$ cat config.mk
export PLATFORM = ihp-sg13g2
export DESIGN_NAME = vending_buyer_flat
export DESIGN_NICKNAME = d
export VERILOG_FILES = /design/src/rtl/vending_pkg.sv /design/src/rtl/vending_buyer_if.sv /design/src/rtl/vending_coin_pick.sv /design/src/rtl/vending_buyer.sv /design/src/flat_wrapper.sv
export SDC_FILE = /design/constraint.sdc
export NUM_CORES = 1
export LEC_CHECK = 0
export BUFFER_PORTS_ARGS = -buffer_cell sg13g2_buf_2
export CAP_MARGIN = 20
export CORE_ASPECT_RATIO = 1.4
export CORE_UTILIZATION = 43
export CTS_BUF_LIST = sg13g2_buf_8
export DETAILED_ROUTE_END_ITERATION = 10
export HOLD_SLACK_MARGIN = 0.08
export PLACE_DENSITY = 0.76
export SYNTH_ARGS = -nofsm -noshare
export SYNTH_HDL_FRONTEND = slang
export SYNTH_HIERARCHICAL = 1
export SYNTH_SLANG_ARGS = --single-unit
$ cat constraint.sdc
create_clock -name clk -period 1.79 [get_ports clk]
set_input_delay 0.2685 -clock clk [delete_from_list [all_inputs] [get_ports clk]]
set_output_delay 0.2685 -clock clk [all_outputs]
set_load 0.01 [all_outputs]
$ cat src/rtl/vending_pkg.sv
// rtl/vending_pkg.sv - shared types and constants for the vending buyer
package vending_pkg;

  localparam int DATA_W     = 8;
  localparam int COIN_A_DEF = 50;
  localparam int COIN_B_DEF = 10;
  localparam int COIN_C_DEF = 5;

  typedef enum logic [2:0] {
    IDLE,
    INSERT,
    SELECT,
    WAIT,
    REFUND,
    RWAIT,
    DONE
  } buyer_state_e;

endpackage

$ cat src/rtl/vending_buyer_if.sv
// rtl/vending_buyer_if.sv - order, vending machine and result signals of the buyer
interface vending_buyer_if;

  logic                          req_valid;
  logic                          req_ready;
  logic [1:0]                    req_sel;
  logic [vending_pkg::DATA_W-1:0] req_amount;

  logic [vending_pkg::DATA_W-1:0] MI;
  logic [1:0]                    sel;
  logic                          re;
  logic [vending_pkg::DATA_W-1:0] MO;
  logic [1:0]                    PO;

  logic                          done;
  logic                          done_ok;
  logic [vending_pkg::DATA_W-1:0] done_change;
  logic [1:0]                    done_product;

  // buyer side
  modport master (
    input  req_valid, req_sel, req_amount, MO, PO,
    output req_ready, MI, sel, re, done, done_ok, done_change, done_product
  );

  // ordering logic and vending machine side
  modport slave (
    output req_valid, req_sel, req_amount, MO, PO,
    input  req_ready, MI, sel, re, done, done_ok, done_change, done_product
  );

endinterface

$ cat src/rtl/vending_coin_pick.sv
// rtl/vending_coin_pick.sv - largest coin not exceeding the remaining amount
module vending_coin_pick #(
  parameter int DATA_W = 8,
  parameter int COIN_A = 50,
  parameter int COIN_B = 10,
  parameter int COIN_C = 5
) (
  input  logic [DATA_W-1:0] rem,
  output logic [DATA_W-1:0] coin
);

  // priority pick from the largest coin down; 1 covers everything below COIN_C
  always_comb begin
    coin = DATA_W'(1);
    if (rem >= DATA_W'(COIN_A))      coin = DATA_W'(COIN_A);
    else if (rem >= DATA_W'(COIN_B)) coin = DATA_W'(COIN_B);
    else if (rem >= DATA_W'(COIN_C)) coin = DATA_W'(COIN_C);
  end

endmodule

$ cat src/rtl/vending_buyer.sv
// rtl/vending_buyer.sv - purchase initiator driving the vending machine customer port
module vending_buyer
  import vending_pkg::*;
#(
  parameter int COIN_A = COIN_A_DEF,
  parameter int COIN_B = COIN_B_DEF,
  parameter int COIN_C = COIN_C_DEF
) (
  input logic             clk,
  input logic             rst,
  vending_buyer_if.master bus
);

  buyer_state_e      state;
  buyer_state_e      state_nx;
  logic [1:0]        sel_r;
  logic [DATA_W-1:0] rem_r;
  logic [DATA_W-1:0] coin;

  vending_coin_pick #(
    .DATA_W (DATA_W),
    .COIN_A (COIN_A),
    .COIN_B (COIN_B),
    .COIN_C (COIN_C)
  ) u_coin_pick (
    .rem  (rem_r),
    .coin (coin)
  );

  // state register
  always_ff @(posedge clk) begin
    if (rst) state <= IDLE;
    else     state <= state_nx;
  end

  // next state; outputs decode from registered state only so no input reaches an output
  always_comb begin
    state_nx      = state;
    bus.req_ready = 1'b0;
    bus.MI        = '0;
    bus.sel       = 2'd0;
    bus.re        = 1'b0;
    bus.done      = 1'b0;
    case (state)
      IDLE: begin
        bus.req_ready = 1'b1;
        if (bus.req_valid) begin
          if (bus.req_amount != '0)  state_nx = INSERT;
          else if (bus.req_sel != 0) state_nx = SELECT;
          else                       state_nx = REFUND;
        end
      end
      INSERT: begin
        bus.MI = coin;
        if (rem_r == coin) state_nx = (sel_r != 2'd0) ? SELECT : REFUND;
      end
      SELECT: begin
        bus.sel  = sel_r;
        state_nx = WAIT;
      end
      WAIT: begin
        // any product other than the one asked for is a failed purchase
        state_nx = (bus.PO == sel_r) ? DONE : REFUND;
      end
      REFUND: begin
        bus.re   = 1'b1;
        state_nx = RWAIT;
      end
      RWAIT: begin
        state_nx = DONE;
      end
      DONE: begin
        bus.done = 1'b1;
        state_nx = IDLE;
      end
      default: state_nx = IDLE;
    endcase
  end

  // order latch, remaining amount and result registers
  always_ff @(posedge clk) begin
    if (rst) begin
      sel_r            <= 2'd0;
      rem_r            <= '0;
      bus.done_ok      <= 1'b0;
      bus.done_change  <= '0;
      bus.done_product <= 2'd0;
    end else begin
      case (state)
        IDLE: begin
          if (bus.req_valid) begin
            sel_r            <= bus.req_sel;
            rem_r            <= bus.req_amount;
            bus.done_ok      <= 1'b0;
            bus.done_change  <= '0;
            bus.done_product <= 2'd0;
          end
        end
        INSERT: rem_r <= rem_r - coin;
        WAIT: begin
          if (bus.PO == sel_r) begin
            bus.done_ok      <= 1'b1;
            bus.done_change  <= bus.MO;
            bus.done_product <= bus.PO;
          end
        end
        RWAIT: begin
          bus.done_ok      <= 1'b0;
          bus.done_change  <= bus.MO;
          bus.done_product <= 2'd0;
        end
        default: ;
      endcase
    end
  end

endmodule

$ cat src/flat_wrapper.sv
// flat-port wrapper written by rule: the top's interface ports become plain ports
module vending_buyer_flat import vending_pkg::*;
#(
  parameter int COIN_A = COIN_A_DEF,
  parameter int COIN_B = COIN_B_DEF,
  parameter int COIN_C = COIN_C_DEF
)
  (clk, rst, bus_req_valid, bus_req_sel, bus_req_amount, bus_MO, bus_PO, bus_req_ready, bus_MI, bus_sel, bus_re, bus_done, bus_done_ok, bus_done_change, bus_done_product);
  vending_buyer_if bus_i ();
  input logic clk;
  input logic rst;
  input wire logic [$bits(bus_i.req_valid)-1:0] bus_req_valid;
  input wire logic [$bits(bus_i.req_sel)-1:0] bus_req_sel;
  input wire logic [$bits(bus_i.req_amount)-1:0] bus_req_amount;
  input wire logic [$bits(bus_i.MO)-1:0] bus_MO;
  input wire logic [$bits(bus_i.PO)-1:0] bus_PO;
  output wire logic [$bits(bus_i.req_ready)-1:0] bus_req_ready;
  output wire logic [$bits(bus_i.MI)-1:0] bus_MI;
  output wire logic [$bits(bus_i.sel)-1:0] bus_sel;
  output wire logic [$bits(bus_i.re)-1:0] bus_re;
  output wire logic [$bits(bus_i.done)-1:0] bus_done;
  output wire logic [$bits(bus_i.done_ok)-1:0] bus_done_ok;
  output wire logic [$bits(bus_i.done_change)-1:0] bus_done_change;
  output wire logic [$bits(bus_i.done_product)-1:0] bus_done_product;
  assign bus_i.req_valid = bus_req_valid;
  assign bus_i.req_sel = bus_req_sel;
  assign bus_i.req_amount = bus_req_amount;
  assign bus_i.MO = bus_MO;
  assign bus_i.PO = bus_PO;
  assign bus_req_ready = bus_i.req_ready;
  assign bus_MI = bus_i.MI;
  assign bus_sel = bus_i.sel;
  assign bus_re = bus_i.re;
  assign bus_done = bus_i.done;
  assign bus_done_ok = bus_i.done_ok;
  assign bus_done_change = bus_i.done_change;
  assign bus_done_product = bus_i.done_product;
  vending_buyer #(.COIN_A(COIN_A), .COIN_B(COIN_B), .COIN_C(COIN_C)) u_core (.clk(clk), .rst(rst), .bus(bus_i));
endmodule
* Word level (Yosys, flattened, before mapping) *
Index checks and enable logic that the tools add are counted.

operators by class
  shift-type cells = 0
  divide/modulo/power cells = 0
  eq/ne operators = 11
  multiply operators = 0
  mux-type cells = 26
  reduce and logical (&&, ||, !) cells = 10
  $lt $le $gt $ge = 3
  $add $sub $neg = 1
  bitwise gates (word level) = 0

operator list
  operator                                                            number
  two-way mux 8 bit                                                   3
  one-hot mux 8 bit (3 select lines)                                  1
  two-way mux 3 bit                                                   6
  one-hot mux 3 bit (6 select lines)                                  1
  one-hot mux 8 bit (2 select lines)                                  1
  two-way mux 6 bit                                                   2
  == test 3 bit (second input constant)                               3
  == test 8 x 6 -> 1 bit                                              1
  greater-or-equal comparator 8 x 3 -> 1 bit (second input constant)  1
  greater-or-equal comparator 8 x 4 -> 1 bit (second input constant)  1
  greater-or-equal comparator 8 x 6 -> 1 bit (second input constant)  1
  two-way mux 2 bit                                                   4
  nonzero test 8 bit                                                  1
  subtractor 8 x 6 -> 8 bit                                           1
  == test 3 x 2 -> 1 bit (second input constant)                      2
  one-hot mux 2 bit (3 select lines)                                  1
  AND reduction 2 bit                                                 3
  nonzero test 2 bit                                                  3
  two-way mux 1 bit                                                   5
  two-way mux 4 bit                                                   1
  inequality test 2 x 1 -> 1 bit (second input constant)              2
  == test 3 x 1 -> 1 bit (second input constant)                      1
  logical NOT 3 bit                                                   1
  one-hot mux 1 bit (3 select lines)                                  1
  4 further kinds                                                     4

word-level totals
  RAM bits = 0
  output and inout bits = 24
  latch bits = 0
  register bits after elaboration = 24
  memories kept = 0
  bits in read-only memories = 0
  logic and storage cells = 57

* Longest topological paths before layout *
Gate-level depths: netlist of the first run.

  word-level depth = 7
  gate-level depth with buffers = 9
  depth with buffers taken out = 9

* Hierarchy *
Netlist of the first run, hierarchy kept.

by module, submodules not included
  module             cells each  instances  seq. area each (µm²)  area each (µm²)
  vending_buyer      232         1          1175.7                3184.2
  vending_coin_pick  20          1          0.0                   203.2

* Worst setup path after synthesis of the first run *
No wires, ideal clock.

  path type = register to register
  start = register u_core.rem_r[1]
  end = register u_core.rem_r[6]
  data arrival time = 1.320 ns
  setup time = 0.127 ns
  cell stages (with the launch flop) = 10
  setup slack = 0.343 ns
  required time = 1.663 ns
  cell sequence = dfrbpq_1 -> or2_2 -> mux2_1 -> nor2b_2 -> nor2b_1 -> or3_1 -> a21oi_1 -> o21ai_1 -> mux2_1 -> o21ai_1

between the ends
  longest elaborated chain between the ends = 6
  elaborated cells between the ends (all ways) = 8
  classes of those cells = 1 x add/sub; 3 x order compare; 4 x mux

RTL lines
  what                                        line                     RTL
  start: declaration                          vending_buyer.sv:17      logic [DATA_W-1:0] rem_r;
  start signal: assignment                    vending_buyer.sv:93      rem_r <= bus.req_amount;
  start signal: assignment                    vending_buyer.sv:99      INSERT: rem_r <= rem_r - coin;
  greater-or-equal comparator 8 x 3 -> 1 bit  vending_coin_pick.sv:17  else if (rem >= DATA_W'(COIN_C)) coin = DATA_W'(COIN_C);
  two-way mux 3 bit                           vending_coin_pick.sv:17
  two-way mux 4 bit                           vending_coin_pick.sv:16  else if (rem >= DATA_W'(COIN_B)) coin = DATA_W'(COIN_B);
  two-way mux 6 bit (*)                       vending_coin_pick.sv:15  if (rem >= DATA_W'(COIN_A)) coin = DATA_W'(COIN_A);
  via u_core.coin[2]                          vending_buyer.sv:18      logic [DATA_W-1:0] coin;
  subtractor 8 x 6 -> 8 bit (*)               vending_buyer.sv:99
  one-hot mux 8 bit (2 select lines) (*)      vending_buyer.sv:89      case (state)

The timed path passes the listed nets; every way through them passes the cells marked *.
A chain may end at the register's enable or synchronous reset.

* Worst setup path after layout of the first run *
  start = register u_core.rem_r[4]
  end = register u_core.rem_r[6]

between the ends
  elaborated cells between the ends (all ways) = 8
  classes of those cells = 1 x add/sub; 3 x order compare; 4 x mux

RTL lines
  what                                        line
  greater-or-equal comparator 8 x 4 -> 1 bit  vending_coin_pick.sv:16
  two-way mux 4 bit                           vending_coin_pick.sv:16
  two-way mux 6 bit (*)                       vending_coin_pick.sv:15
  via u_core.coin[0]                          vending_buyer.sv:18
  subtractor 8 x 6 -> 8 bit (*)               vending_buyer.sv:99
  one-hot mux 8 bit (2 select lines) (*)      vending_buyer.sv:89

Marks and branches as above.

==> results of run 1 <==
power by group:
part | total, mW | switching [mW] | internal (mW)
combinational | 0.850 | 0.478 | 0.372
clock | 0.345 | 0.139 | 0.206
sequential | 0.876 | 0.0682 | 0.808
total | 2.07 | 0.685 | 1.39
final cells by class:
cell class / instances / area [um^2]
clock buffer: 5 / 118
inverter: 8 / 45.4
sequential: 24 / 1180
fill: 473 / 3590
multi-input combinational: 206 / 1990
timing repair buffer: 56 / 486
tie: 26 / 189
cells in the final DEF (no fill, tap or decap), drive strengths merged, types with 4 or more instances in the layout:
cell and instances:
dfrbpq 24, tiehi 24, nor4 5, nor2b 13, buf 61, or2 4, nand2 31, a21oi 33
nand2b 5, nand3 14, a221oi 4, nor3 8, o21ai 20, xor2 6, and2 18, xnor2 4
inv 8, nor2 26
worst paths after layout:
path | end | slack, ns | startpoint | depth (start not counted)
worst max-delay path | u_core/rem_r[6] | 0.15 | u_core/rem_r[4] | 9
worst min-delay path | u_core/state[0] | 0.27 | rst | 2
worst max register to register | u_core/rem_r[6] | 0.15 | u_core/rem_r[4] | 9
worst min register to register | u_core/bus.done_change[1] | 0.29 | u_core/bus.done_change[1] | 2
cells by family (layout without fill, tap and decap cells):
| kind of cell | count (synthesis) | count (layout) |
|---|---|---|
| AO/OA/AOI/OAI | 61 | 61 |
| XOR/XNOR | 10 | 10 |
| buffers and inverters | 20 | 69 |
| flip-flops | 24 | 24 |
| multiplexers | 3 | 3 |
| other | 2 | 26 |
| AND/OR/NAND/NOR | 132 | 132 |
layer usage:
metal	vias to the layer above	part of all wire (%)	wire length (um)	track usage, %
Metal5	-	0	0	0
Metal4	0	4.2	308	0
Metal3	49	40	2910	9.14
Metal2	811	56	4050	18.4
Metal1	1001	-	-	-
stage by stage:
| step | area (um^2) | total power [mW] | hold WS [ns] |
|---|---|---|---|
| final | 4000 | 2.07 | 0.271 |
| after global placement | 3880 | 1.71 | 0.281 |
| after detailed placement | 3880 | 1.72 | 0.287 |
| after global routing | 4000 | 2.20 | 0.273 |
| after floorplan | 3560 | 1.54 | 0.298 |
| after CTS | 4000 | 2.07 | 0.269 |
synthesized netlist by cell type (3+ instances only):
| library cell | n |
|---|---|
| xor2_1 | 6 |
| nor2b_2 | 3 |
| nor2_1 | 21 |
| nand3_1 | 14 |
| buf_2 | 3 |
| nor4_1 | 3 |
| nand2_1 | 31 |
| inv_1 | 7 |
| o21ai_1 | 20 |
| or2_1 | 3 |
| a21oi_1 | 32 |
| mux2_1 | 3 |
| a22oi_1 | 3 |
| nor2b_1 | 10 |
| nor3_1 | 6 |
| and2_1 | 18 |
| nor2_2 | 5 |
| xnor2_1 | 4 |
| nand2b_1 | 5 |
| buf_1 | 6 |
| a221oi_1 | 4 |
| dfrbpq_1 | 24 |
registers in the layout, summed over array words and instances, names as in the netlist:
register	cells
u_core/bus.done_change	8
u_core/bus.done_ok	1
u_core/bus.done_product	2
u_core/rem_r	8
u_core/sel_r	2
u_core/state	3
==> results.py, run 1 <==
metrics = {
    "critical_path": {
        "cp_cell_sequence": "nor2_1, and2_1, and2_1, nor2b_2, or3_1, a21oi_1, o21ai_1, mux2_1, o21ai_1",
        "worst_ep_required_time_ns": 1.80,
        "crit_path_max_fanout": 6,
        "cp_slowest_cell": "dfrbpq_1",
        "critical_path_class": "reg -> reg",
        "arrival_ns": 1.65,
        "endpoint_kind": "register",
        "start_kind": "register",
        "critical-path-top-delay-family": "simple AND/OR/NAND/NOR gates",
        "slowest_delay_ns": 0.22,
        "path_buf_inv": 0,
    },
    "die": {
        "die_h_um": 140,
        "num_rows": 27,
        "io_pins": 47,
        "die_area_mm2": 0.0154,
        "die_w_um": 110,
        "fp.coreArea_mm2": 0.00759,
        "taps": 0,
        "start_util_pct": 44.6,
    },
    "synth": {
        "avgSynthCellArea_um2": 13.4,
        "yosys.area_share.simple_pct": 35.4,
        "synthMuxAreaShare_pct": 1.61,
        "synth_top_area_cell": "dfrbpq_1",
        "synthCells": 252,
        "synth.area.top_cells": "dfrbpq_1 (35%), a21oi_1 (8.6%), nand2_1 (6.6%)",
        "synth_comb_area_leader": "simple AND/OR/NAND/NOR gates",
        "ys_seq_elements": 24,
        "yosysSeqAreaShare_pct": 34.7,
        "ys_warn_count": 5,
        "synth_cell_types": 38,
        "synth_xor_area_share_pct": 4.29,
        "synth_area_mm2": 0.00339,
        "synth-compound-area-share_pct": 17.4,
        "ys.flop_type": "dfrbpq_1",
        "yosysTopAreaCellShare_pct": 34.7,
    },
    "final_layout": {
        "utilization_pct": 52.7,
        "final_cells": 325,
        "drive_above_1_share_pct": 19.7,
        "n_antenna_cell": 0,
        "num-nets-final": 350,
        "area_growth_pct": 18.2,
    },
    "timing": {
        "worstMarginPinSlew_ns": 0.268,
        "fin_ws_ns": 0.154,
        "rsz0062_at_grt": "false",
        "fin_setup_tns_ns": 0,
        "drv_fanout": 0,
        "max_slew_margin_pct": 89.3,
        "period_share_pct": 91.4,
        "max_clock_freq_ghz": 0.611,
        "hold_viol_final": 0,
        "finClkSkew_ns": 0.00136,
        "maxSlewViolCount": 0,
        "min_period_ns": 1.64,
        "setup_viol": 0,
    },
    "global_routing": {
        "grt_max_degree": 9,
        "grt_pass1_wl_um": 11300,
        "grt_overflow_total": 0,
        "antenna_found_initial": 0,
        "grt_pass1_vias": 1828,
        "gr-usage-all-layers_pct": 6.55,
    },
    "pwr": {
        "power_leakage_nw": 238,
        "vdd_drop_max_mv": 4.81,
        "p_per_area_mw_per_mm2": 518,
    },
    "place": {
        "dp_hpwl_um": 6130,
        "place.port_buffers": 44,
        "place.gp.congestion": 0.526,
        "placed_cells": 320,
        "place_ws_ns": 0.199,
    },
    "routing": {
        "routed_wirelength_um": 7270,
        "dr.pass1.iters": 4,
        "drt_iter0_drc": 124,
        "wl_per_cell_um": 22.4,
        "ant_nets": 0,
        "viasPerCell": 5.73,
        "num_vias": 1861,
        "drcViolationCount": 0,
    },
    "clocking": {
        "cts_buffers": 5,
        "cts-root-buf": "buf_8",
        "htree_levels": 2,
        "cts_sinks": 24,
        "post_cts_resize_count": 0,
        "cts_buffer_depth": 2,
        "cts_tree": "built",
        "insertion_delay_ns": 0.14,
        "cts_hold_buf": 0,
        "cts_setup_buffers": 0,
        "path_clk_slew_ns": 0.03,
    },
    "worst_hold_path": {
        "hp-class": "in -> reg",
    },
    "run": {
        "maxCapViolCount": 0,
    },
    "status": {
        "status": "finished clean",
    },
}
(Power assumes the default switching activity.)
==> run 2, diff against run 1 <==
--- a/config.mk
+++ b/config.mk
@@ -9,7 +9,7 @@
 export CAP_MARGIN = 20
 export CORE_ASPECT_RATIO = 1.4
 export CORE_UTILIZATION = 43
-export CTS_BUF_LIST = sg13g2_buf_8
+export CTS_BUF_LIST = sg13g2_buf_16
 export DETAILED_ROUTE_END_ITERATION = 10
 export HOLD_SLACK_MARGIN = 0.08
 export PLACE_DENSITY = 0.76
==> results.py, run 2 (same netlist as run 1, synthesis figures left out) <==
metrics = {
    "global_routing": {
        "grt_use_metal2_pct": 18.8,
        "grt_max_degree": 9,
        "gr-usage-all-layers_pct": 6.64,
        "gr-usage-metal3_pct": 9.09,
        "grt_pass1_vias": 1828,
        "metal4_usage_pct": 0,
        "busiest_layer": "Metal2",
        "antenna_found_initial": 0,
        "grt_pass1_wl_um": 11400,
        "grt_overflow_total": 0,
    },
    "clocking": {
        "cts_setup_buffers": 0,
        "cts_sinks": 24,
        "cts-root-buf": "buf_16",
        "cts_hold_buf": 0,
        "cts_buffer_depth": 2,
        "post_cts_resize_count": 0,
        "insertion_delay_ns": 0.13,
        "path_clk_slew_ns": 0.02,
        "htree_levels": 2,
        "cts_tree": "built",
        "cts_buffers": 5,
    },
    "routing": {
        "viasPerCell": 5.91,
        "wl_metal3_um": 2950,
        "ant_nets": 0,
        "drt_iter0_drc": 103,
        "wl_per_cell_um": 22.6,
        "routed_wirelength_um": 7350,
        "dr.pass1.iters": 4,
        "wl_metal2_um": 3920,
        "drcViolationCount": 0,
        "wl_metal4_um": 488,
        "num_vias": 1921,
    },
    "critical_path": {
        "arrival_ns": 1.63,
        "critical_path_class": "reg -> reg",
        "reg2reg_from": "u_core/rem_r[4]",
        "reg2reg_depth": 9,
        "cp_slowest_cell": "dfrbpq_1",
        "r2r-end": "u_core/rem_r[6]",
        "crit_path_max_fanout": 6,
        "r2r_setup_slack_ns": 0.17,
        "worst_ep_required_time_ns": 1.79,
        "endpoint_kind": "register",
        "slowest_delay_ns": 0.22,
        "cp_cell_sequence": "nor2_1, and2_1, and2_1, nor2b_2, or3_1, a21oi_1, o21ai_1, mux2_1, o21ai_1",
        "start_kind": "register",
    },
    "die": {
        "fp.coreArea_mm2": 0.00759,
        "taps": 0,
        "num_rows": 27,
        "die_area_mm2": 0.0154,
        "die_h_um": 140,
        "io_pins": 47,
        "start_util_pct": 44.6,
        "die_w_um": 110,
    },
    "final_layout": {
        "num-nets-final": 350,
        "n_fill_cell": 457,
        "regArea_mm2": 0.00118,
        "n_antenna_cell": 0,
        "final_cell_mix": "buf_2 (44), a21oi_1 (32), nand2_1 (31)",
        "drive_above_1_share_pct": 19.7,
        "multi_input_area_mm2": 0.00199,
        "reg.largest.list": "u_core/bus.done_change (8), u_core/rem_r (8), u_core/state (3)",
        "area_growth_pct": 21.4,
        "final_common_cell": "buf_2",
    },
    "pwr": {
        "p_per_area_mw_per_mm2": 559,
        "power_leakage_nw": 236,
        "vdd_drop_max_mv": 4.80,
        "p_clk_share_pct": 25.0,
        "p_int_mw": 1.59,
        "p_sw_mw": 0.708,
        "pwr-share-seq_pct": 38.2,
        "netSwitchingFraction_pct": 30.8,
        "p_comb_share_pct": 36.8,
    },
    "timing": {
        "max_slew_margin_pct": 89.0,
        "fin_setup_tns_ns": 0,
        "worst_hold_slack_ns": 0.281,
        "hold_viol_final": 0,
        "drv_fanout": 0,
        "maxSlewViolCount": 0,
        "max_clock_freq_ghz": 0.617,
        "worstMarginPinSlew_ns": 0.276,
        "min_period_ns": 1.62,
        "finClkSkew_ns": 0.000627,
        "setup_viol": 0,
        "rsz0062_at_grt": "false",
        "period_share_pct": 90.6,
    },
    "place": {
        "place.gp.congestion": 0.526,
        "place.port_buffers": 44,
        "dp_hpwl_um": 6130,
    },
    "worst_hold_path": {
        "hp-start": "rst",
        "worstHoldEndpoint": "u_core/state[0]",
        "hp-class": "in -> reg",
        "worstHoldPathCells": 2,
    },
    "status": {
        "status": "finished clean",
    },
    "run": {
        "maxCapViolCount": 0,
    },
}
[run 2: how the worst max path moves through the flow]
stage	startpoint	endpoint	slack, ns
after floorplan	u_core/rem_r[1]	u_core/rem_r[6]	0.34
after global placement	u_core/rem_r[3]	u_core/rem_r[7]	0.27
after detailed placement	u_core/rem_r[4]	u_core/rem_r[6]	0.20
after CTS	u_core/rem_r[4]	u_core/rem_r[6]	0.19
after global routing	u_core/rem_r[4]	u_core/rem_r[6]	0.03
final	u_core/rem_r[4]	u_core/rem_r[6]	0.17
[run 2: routing by layer]
metal,vias up,share of wire [%]
Metal4,0,6.6
Metal5,-,0
Metal2,843,53
Metal3,74,40
Metal1,1004,-
[run 2: area by class of cell]
class / instances / area share (%)
sequential: 24 / 28.6
multi-input combinational: 206 / 48.4
timing repair buffer: 56 / 11.8
inverter: 8 / 1.10
clock buffer: 5 / 5.52
tie: 26 / 4.59
[run 2: through the flow]
step                      setup WS (ns)  power, mW  instance area (um^2)  utilization [%]  std cells
after floorplan                   0.343       1.54                  3560                -        276
after global placement            0.265       1.71                  3880             51.2        320
after detailed placement          0.199       1.72                  3880             51.2        320
after CTS                         0.185       2.30                  4110             54.1        325
after global routing             0.0275       2.43                  4110             54.1        325
final                             0.169       2.30                  4110             54.1        325
[run 2: critical path, delay by kind of cell (launching register included)]
kind | cells | cell delay, ns
flip-flops | 1 | 0.22
AND/OR/NAND/NOR | 5 | 0.70
multiplexers | 1 | 0.21
AO/OA/AOI/OAI | 3 | 0.36
[run 2: power groups by stage]
stage	combinational (mW)	clock (mW)	sequential (mW)
after floorplan	0.674	0	0.863
after global placement	0.826	0	0.879
after detailed placement	0.837	0	0.882
after CTS	0.841	0.583	0.877
after global routing	0.945	0.601	0.886
final	0.844	0.575	0.877
==> run 3, diff against run 2 <==
--- a/config.mk
+++ b/config.mk
@@ -9,7 +9,7 @@
 export CAP_MARGIN = 20
 export CORE_ASPECT_RATIO = 1.4
 export CORE_UTILIZATION = 43
-export CTS_BUF_LIST = sg13g2_buf_16
+export CTS_BUF_LIST = sg13g2_buf_2
 export DETAILED_ROUTE_END_ITERATION = 10
 export HOLD_SLACK_MARGIN = 0.08
 export PLACE_DENSITY = 0.76
==> results.py, run 3 (same netlist as run 1, synthesis figures left out) <==
metrics = {
    "status": {
        "status": "finished clean",
    },
    "clocking": {
        "cts_setup_buffers": 0,
        "cts_buffers": 5,
        "post_cts_resize_count": 0,
        "cts_hold_buf": 0,
        "cts_sinks": 24,
        "path_clk_slew_ns": 0.08,
        "cts_buffer_depth": 2,
        "htree_levels": 2,
        "insertion_delay_ns": 0.21,
        "cts-root-buf": "buf_2",
        "cts_tree": "built",
    },
    "timing": {
        "fin_setup_tns_ns": 0,
        "worstMarginPinSlew_ns": 0.286,
        "drv_fanout": 0,
        "max_slew_margin_pct": 88.6,
        "rsz0062_at_grt": "false",
        "max_clock_freq_ghz": 0.611,
        "finClkSkew_ns": 0.00633,
        "hold_viol_final": 0,
        "period_share_pct": 91.4,
        "min_period_ns": 1.64,
        "maxSlewViolCount": 0,
        "setup_viol": 0,
    },
    "critical_path": {
        "arrival_ns": 1.72,
        "endpoint_kind": "register",
        "crit_path_max_fanout": 6,
        "critical_path_class": "reg -> reg",
        "worst_ep_required_time_ns": 1.88,
        "start_kind": "register",
    },
    "routing": {
        "wl_metal3_um": 2920,
        "viasPerCell": 5.80,
        "routed_wirelength_um": 7310,
        "drcViolationCount": 0,
        "dr.max_layer_used": "Metal4",
        "dr.pass1.iters": 5,
        "num_vias": 1886,
        "ant_nets": 0,
        "wl_per_cell_um": 22.5,
        "wl_metal4_um": 373,
        "wl_metal2_um": 4010,
        "drt_iter0_drc": 119,
    },
    "final_layout": {
        "area_growth_pct": 16.0,
        "final_cell_mix": "buf_2 (49), a21oi_1 (32), nand2_1 (31)",
        "n_antenna_cell": 0,
        "utilization_pct": 51.8,
        "reg.largest.list": "u_core/bus.done_change (8), u_core/rem_r (8), u_core/state (3)",
        "n_fill_cell": 477,
        "drive_above_1_share_pct": 19.7,
        "num-nets-final": 350,
        "final_common_cell": "buf_2",
    },
    "die": {
        "fp.coreArea_mm2": 0.00759,
        "die_w_um": 110,
        "die_h_um": 140,
        "io_pins": 47,
        "num_rows": 27,
        "start_util_pct": 44.6,
        "die_area_mm2": 0.0154,
        "taps": 0,
    },
    "place": {
        "place.port_buffers": 44,
        "place.gp.congestion": 0.526,
        "dp_hpwl_um": 6130,
    },
    "global_routing": {
        "grt_overflow_total": 0,
        "grt_pass1_vias": 1823,
        "gr-usage-all-layers_pct": 6.63,
        "grt_max_degree": 9,
        "antenna_found_initial": 0,
        "grt_pass1_wl_um": 11300,
    },
    "pwr": {
        "p_clk_share_pct": 9.3,
        "p_comb_share_pct": 44.9,
        "p_int_mw": 1.23,
        "pwr-share-seq_pct": 45.8,
        "vdd_drop_max_mv": 5.25,
        "power_leakage_nw": 240,
        "netSwitchingFraction_pct": 35.1,
        "power_mw": 1.89,
        "p_per_area_mw_per_mm2": 482,
        "p_sw_mw": 0.665,
    },
    "worst_hold_path": {
        "hp-class": "in -> reg",
    },
    "run": {
        "maxCapViolCount": 0,
    },
}
## run 3: cell types whose count changed in the layout (fill, tap and decap cells not counted)
cell and delta:
buf_2 +5, buf_16 -5
## run 3: worst paths after layout
kind | startpoint | cells after the start | end | slack (ns)
worst max-delay path | u_core/rem_r[4] | 9 | u_core/rem_r[6] | 0.15
worst min-delay path | rst | 2 | u_core/state[0] | 0.20
worst max register to register | u_core/rem_r[4] | 9 | u_core/rem_r[6] | 0.15
worst min register to register | u_core/bus.done_change[1] | 2 | u_core/bus.done_change[1] | 0.30
## run 3: layer usage
layer,vias up,GRT usage (%)
Metal5,-,0
Metal4,0,0
Metal3,60,9.14
Metal2,825,18.7
Metal1,1001,-
## run 3: power by group through the flow
stage	sequential, mW	clock [mW]	combinational [mW]
2_1_floorplan	0.863	0	0.674
3_3_place_gp	0.879	0	0.826
3_5_place_dp	0.882	0	0.837
4_1_cts	0.865	0.183	0.842
5_1_grt	0.873	0.196	0.945
6_report	0.867	0.175	0.850
## run 3: per-stage QoR
step                instance area [um^2]  hold slack, ns  std cells  setup slack (ns)
finish                              3930           0.196        325             0.154
global route                        3930           0.182        325           0.00665
CTS                                 3930           0.193        325             0.167
detailed placement                  3880           0.287        320             0.199
global placement                    3880           0.281        320             0.265
floorplan                           3560           0.298        276             0.343
## run 3: cell type report
| type | count | area [um^2] | area share, % |
|---|---|---|---|
| Tie cell | 26 | 189 | 4.80 |
| Timing Repair Buffer | 56 | 486 | 12.4 |
| Sequential cell | 24 | 1180 | 29.9 |
| Clock buffer | 5 | 45.4 | 1.15 |
| Inverter | 8 | 45.4 | 1.15 |
| Multi-Input combinational cell | 206 | 1990 | 50.6 |
## run 3: critical path, cell delays in order, from the launching register on
cell	delay, ns
dfrbpq_1	0.25
nor2_1	0.12
and2_1	0.14
and2_1	0.13
nor2b_2	0.17
or3_1	0.13
a21oi_1	0.08
o21ai_1	0.20
mux2_1	0.21
o21ai_1	0.09
